===== config.mk =====
export PLATFORM = ihp-sg13g2
export DESIGN_NAME = inst_fetch_unit
export DESIGN_NICKNAME = d
export VERILOG_FILES = /design/src/rtl/mips_pkg.sv /design/src/rtl/next_pc_calc.sv /design/src/rtl/inst_fetch_unit.sv
export SDC_FILE = /design/constraint.sdc
export NUM_CORES = 1
export LEC_CHECK = 0
export BUFFER_PORTS_ARGS = -buffer_cell sg13g2_buf_1
export CORE_ASPECT_RATIO = 1.25
export CORE_MARGIN = 24
export CORE_UTILIZATION = 35
export CTS_BUF_LIST = sg13g2_buf_16
export DETAILED_ROUTE_END_ITERATION = 16
export GPL_ROUTABILITY_DRIVEN = 0
export GPL_TIMING_DRIVEN = 0
export PLACE_DENSITY = 0.6
export SETUP_SLACK_MARGIN = 0.3
export SLEW_MARGIN = 0
export SYNTH_ARGS = -nofsm -noshare
export SYNTH_HDL_FRONTEND = slang
export SYNTH_HIERARCHICAL = 1
export SYNTH_SLANG_ARGS = --single-unit
export TNS_END_PERCENT = 1

===== constraint.sdc =====
create_clock -name clk -period 2.9 [get_ports clk]
set_clock_uncertainty 0.1 [all_clocks]
set_input_delay 0.29 -clock clk [delete_from_list [all_inputs] [get_ports clk]]
set_output_delay 0.29 -clock clk [all_outputs]
set_load 0.01 [all_outputs]

===== src/rtl/mips_pkg.sv =====
// Shared encodings for the MIPS front end: next-PC selects, instruction field
// positions, fetch FSM states and the default reset vector.
package mips_pkg;

    localparam int unsigned XLEN = 32;

    // Next-PC select encodings driven by the main control decoder
    localparam logic [1:0] PC_SEQ = 2'b00;
    localparam logic [1:0] PC_JR  = 2'b01;
    localparam logic [1:0] PC_BR  = 2'b10;
    localparam logic [1:0] PC_J   = 2'b11;

    // Instruction field bit positions
    localparam int unsigned OP_MSB    = 31;
    localparam int unsigned OP_LSB    = 26;
    localparam int unsigned RS_MSB    = 25;
    localparam int unsigned RS_LSB    = 21;
    localparam int unsigned RT_MSB    = 20;
    localparam int unsigned RT_LSB    = 16;
    localparam int unsigned RD_MSB    = 15;
    localparam int unsigned RD_LSB    = 11;
    localparam int unsigned IMM_MSB   = 15;
    localparam int unsigned IMM_LSB   = 0;
    localparam int unsigned FUNCT_MSB = 5;
    localparam int unsigned FUNCT_LSB = 0;
    localparam int unsigned JIDX_MSB  = 25;
    localparam int unsigned JIDX_LSB  = 0;

    // Width of the ack-timeout counter (timeouts up to 255 cycles)
    localparam int unsigned TO_W = 8;

    localparam logic [XLEN-1:0] RESET_PC_DEF = 32'h0000_0000;

    // Fetch FSM states
    typedef enum logic [1:0] {
        S_IDLE  = 2'b00,
        S_FETCH = 2'b01,
        S_RETRY = 2'b10,
        S_EXEC  = 2'b11
    } fetch_state_t;

endpackage : mips_pkg


===== src/rtl/next_pc_calc.sv =====
// Combinational next-PC selection: sequential, jr, branch and jump targets.
module next_pc_calc
    import mips_pkg::*;
(
    input  logic [XLEN-1:0]     i_pc,
    input  logic [JIDX_MSB:0]   i_inst_lo,
    input  logic [1:0]          i_pc_s,
    input  logic [XLEN-1:0]     i_rs_data,
    output logic [XLEN-1:0]     o_pc_plus4_c,
    output logic [XLEN-1:0]     o_next_pc_c,
    output logic                o_misalign_c
);

    logic [XLEN-1:0] w_pc_plus4;
    logic [XLEN-1:0] w_br_off;
    logic [15:0]     w_imm;

    assign w_pc_plus4   = i_pc + 32'd4;
    assign w_imm        = i_inst_lo[IMM_MSB:IMM_LSB];
    // Sign-extended immediate, already scaled to a byte offset
    assign w_br_off     = {{14{w_imm[15]}}, w_imm, 2'b00};
    assign o_pc_plus4_c = w_pc_plus4;

    // Target mux; only a jr can produce a misaligned target
    always_comb begin
        o_next_pc_c  = w_pc_plus4;
        o_misalign_c = 1'b0;
        case (i_pc_s)
            PC_SEQ: o_next_pc_c = w_pc_plus4;
            PC_JR: begin
                o_next_pc_c  = {i_rs_data[XLEN-1:2], 2'b00};
                o_misalign_c = |i_rs_data[1:0];
            end
            PC_BR:  o_next_pc_c = w_pc_plus4 + w_br_off;
            PC_J:   o_next_pc_c = {w_pc_plus4[31:28], i_inst_lo[JIDX_MSB:JIDX_LSB], 2'b00};
            default: o_next_pc_c = w_pc_plus4;
        endcase
    end

endmodule : next_pc_calc


===== src/rtl/inst_fetch_unit.sv =====
// Instruction fetch front end: PC register, imem req/ack fetch FSM with
// timeout/retry, instruction latch and field split, retirement counter.
module inst_fetch_unit
    import mips_pkg::*;
#(
    parameter logic [31:0] RESET_PC    = RESET_PC_DEF,
    parameter int unsigned ACK_TIMEOUT = 16
)(
    input  logic        clk,
    input  logic        rst,
    input  logic [1:0]  PC_s,
    input  logic [31:0] rs_data,
    input  logic        exec_done,
    output logic        imem_req,
    output logic [31:0] imem_addr,
    input  logic [31:0] imem_rdata,
    input  logic        imem_ack,
    output logic        inst_valid,
    output logic [31:0] inst,
    output logic [5:0]  op_code,
    output logic [5:0]  funct,
    output logic [4:0]  rs_addr,
    output logic [4:0]  rt_addr,
    output logic [4:0]  rd_addr,
    output logic [15:0] imm,
    output logic [31:0] PC,
    output logic [31:0] PC_plus4,
    output logic [31:0] inst_cnt,
    output logic        align_err,
    output logic        fetch_err
);

    localparam logic [TO_W-1:0] TO_LAST = TO_W'(ACK_TIMEOUT - 1);

    fetch_state_t    r_state;
    fetch_state_t    w_state_nxt;
    logic [31:0]     r_pc;
    logic [31:0]     r_inst;
    logic [31:0]     r_inst_cnt;
    logic            r_inst_valid;
    logic            r_imem_req;
    logic            r_align_err;
    logic            r_fetch_err;
    logic [TO_W-1:0] r_to_cnt;
    logic [TO_W-1:0] w_to_cnt_nxt;
    logic            w_ack_take;
    logic            w_retire;
    logic            w_timeout;
    logic [31:0]     w_next_pc;
    logic [31:0]     w_pc_plus4;
    logic            w_misalign;

    next_pc_calc u_next_pc_calc (
        .i_pc         (r_pc),
        .i_inst_lo    (r_inst[JIDX_MSB:0]),
        .i_pc_s       (PC_s),
        .i_rs_data    (rs_data),
        .o_pc_plus4_c (w_pc_plus4),
        .o_next_pc_c  (w_next_pc),
        .o_misalign_c (w_misalign)
    );

    // Next-state and per-cycle event decode for the fetch FSM
    always_comb begin
        w_state_nxt  = r_state;
        w_to_cnt_nxt = r_to_cnt;
        w_ack_take   = 1'b0;
        w_retire     = 1'b0;
        w_timeout    = 1'b0;
        case (r_state)
            S_IDLE: begin
                w_state_nxt  = S_FETCH;
                w_to_cnt_nxt = '0;
            end
            S_FETCH: begin
                if (imem_ack) begin
                    w_ack_take   = 1'b1;
                    w_state_nxt  = S_EXEC;
                    w_to_cnt_nxt = '0;
                end else if (r_to_cnt == TO_LAST) begin
                    w_timeout    = 1'b1;
                    w_state_nxt  = S_RETRY;
                    w_to_cnt_nxt = '0;
                end else begin
                    w_to_cnt_nxt = r_to_cnt + TO_W'(1);
                end
            end
            S_RETRY: begin
                w_state_nxt  = S_FETCH;
                w_to_cnt_nxt = '0;
            end
            S_EXEC: begin
                if (exec_done) begin
                    w_retire    = 1'b1;
                    w_state_nxt = S_FETCH;
                end
            end
            default: begin
                w_state_nxt  = S_IDLE;
                w_to_cnt_nxt = '0;
            end
        endcase
    end

    // State, PC, instruction latch and status registers
    always_ff @(posedge clk) begin
        if (!rst) begin
            r_state      <= S_IDLE;
            r_to_cnt     <= '0;
            r_pc         <= RESET_PC;
            r_inst       <= '0;
            r_inst_valid <= 1'b0;
            r_imem_req   <= 1'b0;
            r_inst_cnt   <= '0;
            r_align_err  <= 1'b0;
            r_fetch_err  <= 1'b0;
        end else begin
            r_state    <= w_state_nxt;
            r_to_cnt   <= w_to_cnt_nxt;
            r_imem_req <= (w_state_nxt == S_FETCH);
            if (w_ack_take) begin
                r_inst       <= imem_rdata;
                r_inst_valid <= 1'b1;
            end
            if (w_retire) begin
                r_pc         <= w_next_pc;
                r_inst_cnt   <= r_inst_cnt + 32'd1;
                r_inst_valid <= 1'b0;
                if (w_misalign) begin
                    r_align_err <= 1'b1;
                end
            end
            if (w_timeout) begin
                r_fetch_err <= 1'b1;
            end
        end
    end

    assign imem_req   = r_imem_req;
    assign imem_addr  = r_pc;
    assign inst_valid = r_inst_valid;
    assign inst       = r_inst;
    assign op_code    = r_inst[OP_MSB:OP_LSB];
    assign funct      = r_inst[FUNCT_MSB:FUNCT_LSB];
    assign rs_addr    = r_inst[RS_MSB:RS_LSB];
    assign rt_addr    = r_inst[RT_MSB:RT_LSB];
    assign rd_addr    = r_inst[RD_MSB:RD_LSB];
    assign imm        = r_inst[IMM_MSB:IMM_LSB];
    assign PC         = r_pc;
    assign PC_plus4   = w_pc_plus4;
    assign inst_cnt   = r_inst_cnt;
    assign align_err  = r_align_err;
    assign fetch_err  = r_fetch_err;

endmodule : inst_fetch_unit


# --- Yosys cells after proc, flatten, opt, wreduce, memory -nomap -nowiden ---
# Index checks and enable logic that the tools add are counted.
word_totals:
  regBits: 110
  out_inout_bits: 207
classes:
  n_bitwise: 1
  n_eq_ne: 8
  addsub: 4
  n_reduce_logical: 7
  muxes: 16
op_table:
  columns: ["op", "n"]
  rows:
  - ["32-bit case mux with 4 select lines", 1]
  - ["32-bit by 1-bit adder with 32-bit output, second input constant", 1]
  - ["32-bit by 3-bit adder with 32-bit output, second input constant", 1]
  - ["32-bit adder", 1]
  - ["8-bit two-way mux", 2]
  - ["8-bit case mux with 2 select lines", 1]
  - ["8-bit by 1-bit adder with 8-bit output, second input constant", 1]
  - ["2-bit == test, second input constant", 4]
  - ["8-bit by 4-bit == test with 1-bit output, second input constant", 1]
  - ["1-bit two-way mux", 8]
  - ["2-bit by 1-bit == test with 1-bit output, second input constant", 3]
  - ["2-bit two-way mux", 3]
  - ["2-bit case mux with 3 select lines", 1]
  - ["2-bit OR reduction", 3]
  - ["2-bit logical NOT", 2]
  - ["2-bit AND reduction", 1]
  - ["2-bit nonzero test", 1]
  - ["1-bit NOT", 1]

# --- Longest topological paths before layout ---
# Gate-level depths: netlist (run 1).
logic_depth:
  depth_word: 5
  ltp_mapped: 18
  ltp_nobuf: 15

# --- By module ---
# The synthesis (run 1) kept the hierarchy.
modules_own_cells:
  columns: ["mod", "cells_each", "instances", "area_per_inst_um2"]
  rows:
  - ["inst_fetch_unit", 593, 1, 10115.3]
  - ["next_pc_calc", 598, 1, 5888.5]

# --- Worst setup path before layout (run 1) ---
# OpenSTA, ideal clock, no wires.
synth_path:
  path_kind: "reg-to-reg"
  start: "register r_pc[3] (netlist: PC[3])"
  end: "register r_pc[30] (netlist: PC[30])"
  stages_incl_launch_ff: 18
  required_ns: 2.674
  setup_time_ns: 0.126
  n_path_buf: 3
  period_less_slack_ns: 2.661
  slack_ns: 0.239
  arrival_time_ns: 2.435
  path_cell_list: "dfrbpq_1 -> buf_8 -> nand4_1 -> buf_4 -> nor4_2 -> and4_1 -> buf_2 -> nand4_1 -> xnor2_1 -> or3_1 -> a21oi_1 -> a221oi_1 -> a22oi_1 -> mux2_1 -> xnor2_1 -> a21oi_1 -> nand2_1 -> a21oi_1"
synth_via:
  elab_chain_cells: 3
synth_rtl:
  columns: ["element", "line_no", "rtl"]
  rows:
  - ["start: declaration", "inst_fetch_unit.sv:37", "logic [31:0] r_pc;"]
  - ["start signal: assignment", "inst_fetch_unit.sv:126", "r_pc <= w_next_pc;"]
  - ["32-bit by 3-bit adder with 32-bit output", "next_pc_calc.sv:18", "assign w_pc_plus4 = i_pc + 32'd4;"]
  - ["net PC_plus4[22]", "inst_fetch_unit.sv:27", "output logic [31:0] PC_plus4,"]
  - ["32-bit adder", "next_pc_calc.sv:34", "PC_BR: o_next_pc_c = w_pc_plus4 + w_br_off;"]
  - ["32-bit case mux with 4 select lines", "next_pc_calc.sv:28", "case (i_pc_s)"]
  - ["net w_next_pc[30]", "inst_fetch_unit.sv:49", "logic [31:0] w_next_pc;"]
# The timed path passes the listed nets, and every way through them passes these cells.
# A chain may end at the register's enable or synchronous reset.

# --- Worst setup path in the final report (run 1) ---
layout_path:
  start: "register r_pc[9] (netlist: PC[9])"
  end: "register r_pc[27] (netlist: PC[27])"
layout_via:
  elab_chain_cells: 3
layout_rtl:
  columns: ["element", "line_no"]
  rows:
  - ["32-bit by 3-bit adder with 32-bit output *", "next_pc_calc.sv:18"]
  - ["32-bit adder", "next_pc_calc.sv:34"]
  - ["32-bit case mux with 4 select lines *", "next_pc_calc.sv:28"]
  - ["net w_next_pc[27]", "inst_fetch_unit.sv:49"]
# The timed path passes the listed nets; every way through them passes the cells marked *.

==> impl_metrics.tcl, run 1 <==
set metrics [dict create \
    status "finished, violations left" \
    violations "fanout limit" \
    hold_start "align_err" \
    synth_warnings 4 \
    firstDrtPassIters 5 \
    synth_top_area_share_pct 33.7 \
    maxCapViolations 0 \
    routedWlPerCell_um 29.6 \
    path_max_fanout 5 \
    nets 1778 \
    initial_core_util_pct 35.7 \
    grt_use_total_pct 9.60 \
    setup_violations 0 \
    power_mw 3.85 \
    ys_types 37 \
    clk_path_buf_depth 2 \
    tritoncts "built" \
    cts_sinks 110 \
    path_clk_slew_ns 0.03 \
    dr_wl_metal3_mm 22.4 \
    ir_drop_mv 11.3 \
    syn2layout_area_growth_pct 30.1 \
    top_layer "Metal5" \
    wirelength_mm 51.0 \
    core_area_mm2 0.0448 \
    dieArea_mm2 0.0687 \
    drt_first_iter_violations 622 \
    syn-mean-instance-area_um2 13.4 \
    io_pins 277 \
    synthCells 1191 \
    slew_headroom_pct 84.3 \
    fp.dieH_um 287 \
    holdWs_ns 0.188 \
    drcViolationCount 0 \
    maxSlewViolCount 0 \
    r2r_start "PC[9]" \
    synth_area_mm2 0.0160 \
    reg2reg_slack_ns 0.09 \
    insertedDiodeCount 0 \
    ant_nets 0 \
    drive_above_1_share_pct 7.09 \
    numCtsBuffers 17 \
    synth_ff_type "dfrbpq_1" \
    max_clock_freq_ghz 0.356 \
    overflow 0 \
    endpoint_kind "flop" \
    antenna_found_initial 0 \
    yosysTopAreaCell "dfrbpq_1" \
    h-tree-depth 4 \
    timing.final.crit_share_pct 96.8 \
    power_leakage_nw 1580 \
    drv_fanout 1 \
    n_tap_cell 0 \
    rsz0062_at_grt "yes" \
    clk_latency_ns 0.23 \
    worstSetupPathType "flop to flop" \
    hold_path_class "flop to flop" \
    tightest_slew_ns 0.394 \
    start_kind "flop" \
    netlist_top_cells_area "dfrbpq_1 (34%), mux2_1 (7.9%), buf_1 (6.3%)" \
    grt_max_degree 17 \
    hpwl_mm 41.4 \
    hold_viol 0 \
    metal2_length_mm 26.0 \
    cellPowerDensity_mw_per_mm2 185 \
    hold_buffers 0 \
    vias 9941 \
    synth.most_common_cell "buf_1" \
    startpoint "PC[9]" \
    dr_wl_metal4_mm 2.48 \
    num_rows 62 \
    grt_pass1_wl_mm 73.8 \
    arrival_ns 2.80 \
    ctsRootBufferMaster "buf_16" \
    ys_seq_area_share_pct 33.7 \
    worstPathRequired_ns 2.89 \
    yosys-top-cells-count "buf_1 (138), nand2_1 (129), nor2_1 (113)" \
    post_drt_via_cell_ratio 5.78 \
    cp-endpoint "PC[27]" \
    reg2regPathDepth 23 \
    portBuffers 272 \
    ys_ff_latch 110 \
    first_global_vias 9385 \
    timing.rr.end "PC[27]" \
    finalCriticalPeriod_ns 2.81 \
    die_w_um 239 \
]
worst max-delay path, stage by stage (launching register included):
cell	delay (ns)
dfrbpq_2	0.20
buf_8	0.08
buf_16	0.06
nand4_1	0.10
buf_2	0.14
buf_1	0.08
nor3_2	0.12
buf_2	0.13
buf_2	0.09
a21o_1	0.12
nand3_1	0.11
and3_2	0.16
nand2b_1	0.11
or4_1	0.20
o21ai_1	0.05
buf_2	0.13
o21ai_1	0.06
buf_2	0.11
buf_1	0.07
a22oi_1	0.09
mux2_1	0.19
nand3_1	0.05
nand2_1	0.05
a21oi_1	0.07
cell type report:
type,instances,area [µm²]
clock inverter,15,81.6
inverter,51,283
clock buffer,17,771
timing repair buffer,389,2970
tie,110,798
buffer,170,1460
multi-input combinational,859,9050
sequential,110,5400
fill,2831,23900
power by group:
part | switching (mW) | total, mW | internal, mW
combinational | 0.219 | 0.365 | 0.146
clock | 0.509 | 1.37 | 0.863
sequential | 0.0206 | 2.11 | 2.09
state kept, by name, summed over array words and instances, names as in the netlist, 2 cells and up:
| register | cells |
|---|---|
| inst | 32 |
| r_to_cnt | 8 |
| r_state | 2 |
| inst_cnt | 32 |
| PC | 32 |
cells by family (layout without fill, tap and decap cells):
group           after synthesis  count (layout)  synth area share [%]
compound gates              213             213                  13.3
xor+xnor                     57              57                  5.17
buf+inv                     221             642                  10.5
flops                       110             110                  33.7
mux                          71              71                  8.17
other cells                   1             110                0.0453
simple gates                518             518                  29.1
metrics by stage:
step | TNS [ns] | instance area, µm² | setup WS (ns) | cells | utilization [%]
after floorplan | 0 | 16800 | 0.310 | 1300 | -
after global placement | -1.26 | 18800 | -0.208 | 1572 | 41.9
after detailed placement | -4.24 | 19200 | -0.381 | 1626 | 42.8
after CTS | 0 | 20500 | 0.207 | 1701 | 45.9
after global routing | -1.01 | 20800 | -0.136 | 1721 | 46.5
final | 0 | 20800 | 0.0934 | 1721 | 46.5
repair_timing:
| item | CTS | global route |
|---|---|---|
| setup buffers | 43 | 20 |
| setup endpoints to repair | 30 | 29 |
| resized for setup | 31 | 26 |
| pin swaps | 30 | 39 |
metal layers:
layer   up-vias  global-route usage, %
Metal1     4998                      -
Metal2     4588                   24.3
Metal3      353                   15.0
Metal4        2                  0.172
Metal5        -                      0
cells in the final DEF, fill, tap and decap left out, drive strengths merged:
| master | count |
|---|---|
| a22oi | 28 |
| mux4 | 1 |
| and4 | 13 |
| a21oi | 99 |
| nand3 | 40 |
| or2 | 6 |
| nand2b | 15 |
| xnor2 | 39 |
| a221oi | 17 |
| a21o | 14 |
| nand2 | 129 |
| nand3b | 6 |
| or3 | 14 |
| dfrbpq | 110 |
| nand4 | 23 |
| and2 | 72 |
| mux2 | 70 |
| buf | 576 |
| or4 | 4 |
| tiehi | 110 |
| o21ai | 55 |
| and3 | 9 |
| xor2 | 18 |
| inv | 66 |
| nor2b | 12 |
| nor4 | 15 |
| nor3 | 44 |
| nor2 | 116 |
worst min path at each step:
stage                endpoint  slack (ns)  depth (start not counted)
global route          inst[1]        0.13                          3
CTS                  inst[28]        0.19                          3
floorplan           align_err        0.19                          2
detailed placement  align_err        0.18                          2
finish              align_err        0.19                          2
global placement    align_err        0.18                          2
Power figures use the tool's default switching activity.
==> run 2, diff against run 1 <==
- ABC_AREA: default -> 1
- PLACE_DENSITY: 0.6 -> 0.62
==> run 2 against run 1 <==
Net effect:
- the flow finishes with violations (fanout limit, setup timing)
- non-clock buffer count decreased by 63
- utilization up 1.3 points
- area after synthesis shrank 16%
- worst hold slack worse by 0.068 ns
- sequential power rose by 2%
- final area down 13%
- sequential share of layout area increased by 3.9 points
- flip-flop and latch count did not move
- clock power about the same
- first-iteration DRC count is 18% lower
- critical path type unchanged
- largest power group unchanged
==> impl_metrics.tcl, run 2 <==
set metrics [dict create \
    cp-endpoint "PC[29]" \
    ctsRootBufferMaster "buf_16" \
    cp.depth 35 \
    stdcell_count 1608 \
    maxCapViolations 0 \
    syn2layout_area_growth_pct 33.9 \
    slowest_stage "xnor2_1" \
    post_drt_via_cell_ratio 5.33 \
    netlist_top_cells_area "dfrbpq_1 (40%), nand2_1 (7.8%), inv_1 (7.0%)" \
    grt_use_total_pct 9.18 \
    h-tree-depth 4 \
    drcViolationCount 0 \
    reg2regPathDepth 35 \
    yosysTopAreaCell "dfrbpq_1" \
    fp.dieH_um 268 \
    grt_pass1_wl_mm 61.6 \
    multi_input_area_mm2 0.00637 \
    yosys-top-cells-count "inv_1 (175), nand2_1 (145), buf_1 (117)" \
    path_max_fanout 4 \
    place_area_mm2 0.0166 \
    cts_sinks 110 \
    hpwl_mm 35.0 \
    status "finished, violations left" \
    r2r_start "PC[2]" \
    core_area_mm2 0.0379 \
    initial_core_util_pct 35.7 \
    synth_top_area_share_pct 39.9 \
    syn-mean-instance-area_um2 12.4 \
    ir_drop_mv 3.86 \
    insertedDiodeCount 0 \
    power_leakage_nw 1290 \
    crit_buf_inv 5 \
    synth_ff_type "dfrbpq_1" \
    fin_area_mm2 0.0181 \
    wirelength_mm 42.4 \
    startpoint "PC[2]" \
    synthCells 1090 \
    nets 1665 \
    setup_violations 18 \
    die_w_um 224 \
    dieArea_mm2 0.0599 \
    num_rows 57 \
    firstDrtPassIters 5 \
    drive_above_1_share_pct 6.84 \
    path_clk_slew_ns 0.03 \
    timing.rr.end "PC[29]" \
    timing.final.crit_share_pct 118 \
    antenna_found_initial 0 \
    synth.most_common_cell "inv_1" \
    grt_max_degree 17 \
    cellPowerDensity_mw_per_mm2 214 \
    layout_setup_ws_ns -0.517 \
    vias 8577 \
    drv_fanout 1 \
    synth_area_mm2 0.0135 \
    clk_latency_ns 0.22 \
    endpoint_kind "flop" \
    drt_first_iter_violations 509 \
    cp_top_family "simple AND/OR/NAND/NOR gates" \
    io_pins 277 \
    hold_path_class "input port to flop" \
    n_tap_cell 0 \
    setup_tns_ns -5.10 \
    maxSlewViolCount 0 \
    dp_cells 1509 \
    worstSetupPathType "flop to flop" \
    reg2reg_slack_ns -0.52 \
    tritoncts "built" \
    worst_path_most_repeated_cell "nand2_2" \
    ys_types 30 \
    worstPathRequired_ns 2.90 \
    arrival_ns 3.42 \
    violations "fanout limit, setup timing" \
    rsz0062_at_grt "yes" \
    mostFrequentLayoutCells "buf_1 (473), inv_1 (188), nand2_1 (134)" \
    max_stage_delay_ns 0.23 \
    start_kind "flop" \
    first_global_vias 8127 \
    slew_headroom_pct 81.9 \
    tightest_slew_ns 0.454 \
    routedWlPerCell_um 26.3 \
    final_common_cell "buf_1" \
    numCtsBuffers 17 \
    register_area_mm2 0.00539 \
    max_clock_freq_ghz 0.293 \
    ys_seq_area_share_pct 39.9 \
    finalCriticalPeriod_ns 3.42 \
    clk_path_buf_depth 2 \
    hold_viol 0 \
    ys_ff_latch 110 \
    fillers 2454 \
    ant_nets 0 \
    portBuffers 273 \
    synth_warnings 4 \
    overflow 0 \
]
## run 2: cell types whose count changed after synthesis, moves of 21 or more
cell,before,now
buf_1,138,117
and2_1,72,7
inv_1,50,175
a22oi_1,28,6
o21ai_1,55,90
mux2_1,70,0
buf_2,21,0
## run 2: stage by stage
stage          power (mW)  worst slack, ns  hold slack (ns)  utilization (%)
2_1_floorplan        2.37           -0.349            0.146                -
3_3_place_gp         2.51           -0.861            0.161             43.0
3_5_place_dp         2.54           -0.877            0.165             43.7
4_1_cts              3.90           -0.483           0.0941             47.4
5_1_grt              4.01           -0.868           0.0781             47.8
6_report             3.88           -0.517            0.120             47.8
## run 2: power breakdown
| group | total [mW] | switching [mW] | internal [mW] |
|---|---|---|---|
| clock network | 1.35 | 0.484 | 0.862 |
| logic | 0.390 | 0.246 | 0.144 |
| registers | 2.15 | 0.0366 | 2.11 |
| total | 3.88 | 0.766 | 3.11 |
## run 2: what timing repair did
| item | 4_1_cts | 5_1_grt |
|---|---|---|
| setup endpoints to repair | 31 | 33 |
| setup buffers | 51 | 16 |
| hold buffers | 0 | 0 |
| gates resized for setup | 37 | 11 |
| pin swaps | 42 | 36 |
## run 2: cells by family (layout without fill, tap and decap cells)
kind of cell    count (synthesis)  after routing  share of synthesized area [%]
compound gates                207            207                           14.4
other cells                     1            110                         0.0537
simple gates                  433            433                           27.3
buf+inv                       296            705                           13.7
flops                         110            110                           39.9
xor+xnor                       43             43                           4.62
## run 2: worst min path at each step
stage / from / to / slack (ns) / cells past startpoint
2_1_floorplan: r_to_cnt[7] / r_to_cnt[7] / 0.15 / 1
3_3_place_gp: r_to_cnt[7] / r_to_cnt[7] / 0.16 / 1
3_5_place_dp: r_to_cnt[7] / r_to_cnt[7] / 0.16 / 1
4_1_cts: imem_rdata[7] / inst[7] / 0.09 / 3
5_1_grt: imem_rdata[21] / inst[21] / 0.08 / 3
6_report: imem_rdata[0] / inst[0] / 0.12 / 3
## run 2: cell type report
class / instances / share of cell area [%]
multi-input combinational: 683 / 35.2
sequential: 110 / 29.8
clock buffer: 17 / 4.26
clock inverter: 15 / 0.451
buffer: 119 / 4.90
timing repair buffer: 377 / 15.6
inverter: 177 / 5.36
tie: 110 / 4.41
## run 2: worst min-delay path: cells and delay by family
family | cells | cell delay [ns]
AOI/OAI and AO/OA | 1 | 0.04
buffers and inverters | 2 | 0.08
## run 2: metal layers
layer	up-vias	track usage, %	routed length, µm
Metal5	-	0	0
Metal4	0	0.0362	2270
Metal3	316	13.7	17700
Metal2	3844	24.1	22400
Metal1	4417	-	-
==> run 3, diff against run 2 <==
- CORE_UTILIZATION: 35 -> 53
- PLACE_DENSITY: 0.62 -> 0.87
==> run 3 against run 2 <==
Net effect:
- worst hold slack improved by 0.014 ns
- sequential share of layout area decreased by 0.057 points
- the run still ends with fanout limit, setup timing unresolved
- clock power about the same
- critical path depth shrank 1
- setup slack got worse by 0.17 ns
- utilization rose by 25 points
- global-route usage grew 3.3 points
- routed wire length is 0.58% higher
- combinational power rose by 3%
- highest routed layer is now Metal5
==> impl_metrics.tcl, run 3 (same netlist as run 2, synthesis figures left out) <==
set metrics [dict create \
    fillers 1191 \
    wirelength_mm 42.6 \
    maxCapViolations 0 \
    holdWs_ns 0.134 \
    max_stage_delay_ns 0.20 \
    worstHoldPathCells 3 \
    ctsRootBufferMaster "buf_16" \
    max_clock_freq_ghz 0.279 \
    ir_drop_mv 3.42 \
    worstSetupPathType "flop to flop" \
    vias 8990 \
    clk_path_buf_depth 2 \
    first_global_vias 8198 \
    grt_use_total_pct 12.5 \
    start_kind "flop" \
    ant_nets 0 \
    drive_above_1_share_pct 8.08 \
    hold_viol 0 \
    hpwl_mm 33.3 \
    power_leakage_nw 522 \
    firstDrtPassIters 4 \
    worst_path_most_repeated_cell "nand2_2" \
    tritoncts "built" \
    timing.final.crit_share_pct 124 \
    overflow 0 \
    timing.rr.end "PC[29]" \
    antenna_found_initial 0 \
    fin_area_mm2 0.0181 \
    hold_start "imem_rdata[0]" \
    syn2layout_area_growth_pct 34.2 \
    n_tap_cell 0 \
    final_common_cell "buf_1" \
    dp_slack_ns -0.837 \
    status "finished, violations left" \
    r2r_start "PC[2]" \
    drt_first_iter_violations 835 \
    clk_latency_ns 0.22 \
    grt_pass1_wl_mm 60.7 \
    drcViolationCount 0 \
    cts_sinks 110 \
    worstPathRequired_ns 2.89 \
    dieArea_mm2 0.0432 \
    cellPowerDensity_mw_per_mm2 214 \
    routedWlPerCell_um 26.7 \
    core_area_mm2 0.0248 \
    post_drt_via_cell_ratio 5.63 \
    numCtsBuffers 17 \
    die_w_um 191 \
    maxSlewViolCount 0 \
    place_area_mm2 0.0166 \
    num_rows 46 \
    hold_path_class "input port to flop" \
    power_mw 3.88 \
    reg2reg_slack_ns -0.68 \
    path_max_fanout 3 \
    io_pins 277 \
    insertedDiodeCount 0 \
    nets 1653 \
    arrival_ns 3.57 \
    slowest_stage "xnor2_1" \
    violations "fanout limit, setup timing" \
    finalCriticalPeriod_ns 3.58 \
    rsz0062_at_grt "yes" \
    endpoint_kind "flop" \
    path_clk_slew_ns 0.03 \
    h-tree-depth 4 \
    grt_max_degree 17 \
    initial_core_util_pct 54.5 \
    layout_setup_ws_ns -0.683 \
    portBuffers 273 \
    tightest_slew_ns 0.431 \
    mostFrequentLayoutCells "buf_1 (457), inv_1 (187), nand2_1 (131)" \
    fp.dieH_um 227 \
    slew_headroom_pct 82.8 \
    holdPathEnd "inst[0]" \
    drv_fanout 1 \
    reg2regPathDepth 34 \
    setup_violations 18 \
    setup_tns_ns -6.81 \
]
-- run 3: layout make-up --
| cell class | instances | area [µm²] | area share, % |
|---|---|---|---|
| clock inverter | 15 | 81.6 | 0.450 |
| buffer | 119 | 887 | 4.89 |
| tie | 110 | 798 | 4.40 |
| timing repair buffer | 365 | 2820 | 15.5 |
| inverter | 177 | 973 | 5.36 |
| clock buffer | 17 | 771 | 4.25 |
| multi-input combinational | 683 | 6420 | 35.4 |
| sequential | 110 | 5390 | 29.7 |
-- run 3: metal layers --
metal | GRT usage, % | vias up | wire [µm]
Metal1 | - | 4388 | -
Metal2 | 33.1 | 3974 | 20800
Metal3 | 17.1 | 600 | 16400
Metal4 | 1.66 | 28 | 5220
Metal5 | 0 | - | 148
-- run 3: worst max path at each step --
stage                     start      to  cells past startpoint
after floorplan           PC[2]  PC[30]                     36
after global placement    PC[2]  PC[30]                     36
after detailed placement  PC[2]  PC[30]                     36
after CTS                 PC[2]  PC[31]                     35
after global routing      PC[2]  PC[30]                     35
final                     PC[2]  PC[29]                     34
-- run 3: repair_timing --
item	in CTS	in global routing
setup endpoints to repair	29	29
setup buffers	31	24
resized for setup	35	37
pin swaps	34	41
endpoints found under the hold margin	0	0
hold buffers	0	0
-- run 3: where the power goes --
| group | switching (mW) | internal [mW] |
|---|---|---|
| logic | 0.256 | 0.147 |
| clock network | 0.468 | 0.862 |
| registers | 0.0351 | 2.11 |
-- run 3: metrics by stage --
step,std cells,util (%)
floorplan,1199,-
global placement,1472,65.7
detailed placement,1509,66.8
CTS,1572,71.9
global route,1596,73.2
finish,1596,73.2
-- run 3: critical path, delay by kind of cell (launching register included) --
family	cells	cell delay (ns)
buffers and inverters	4	0.29
DFF	1	0.19
AOI/OAI and AO/OA	3	0.29
and+or+nand+nor	25	2.28
xor gates and xnor gates	2	0.28
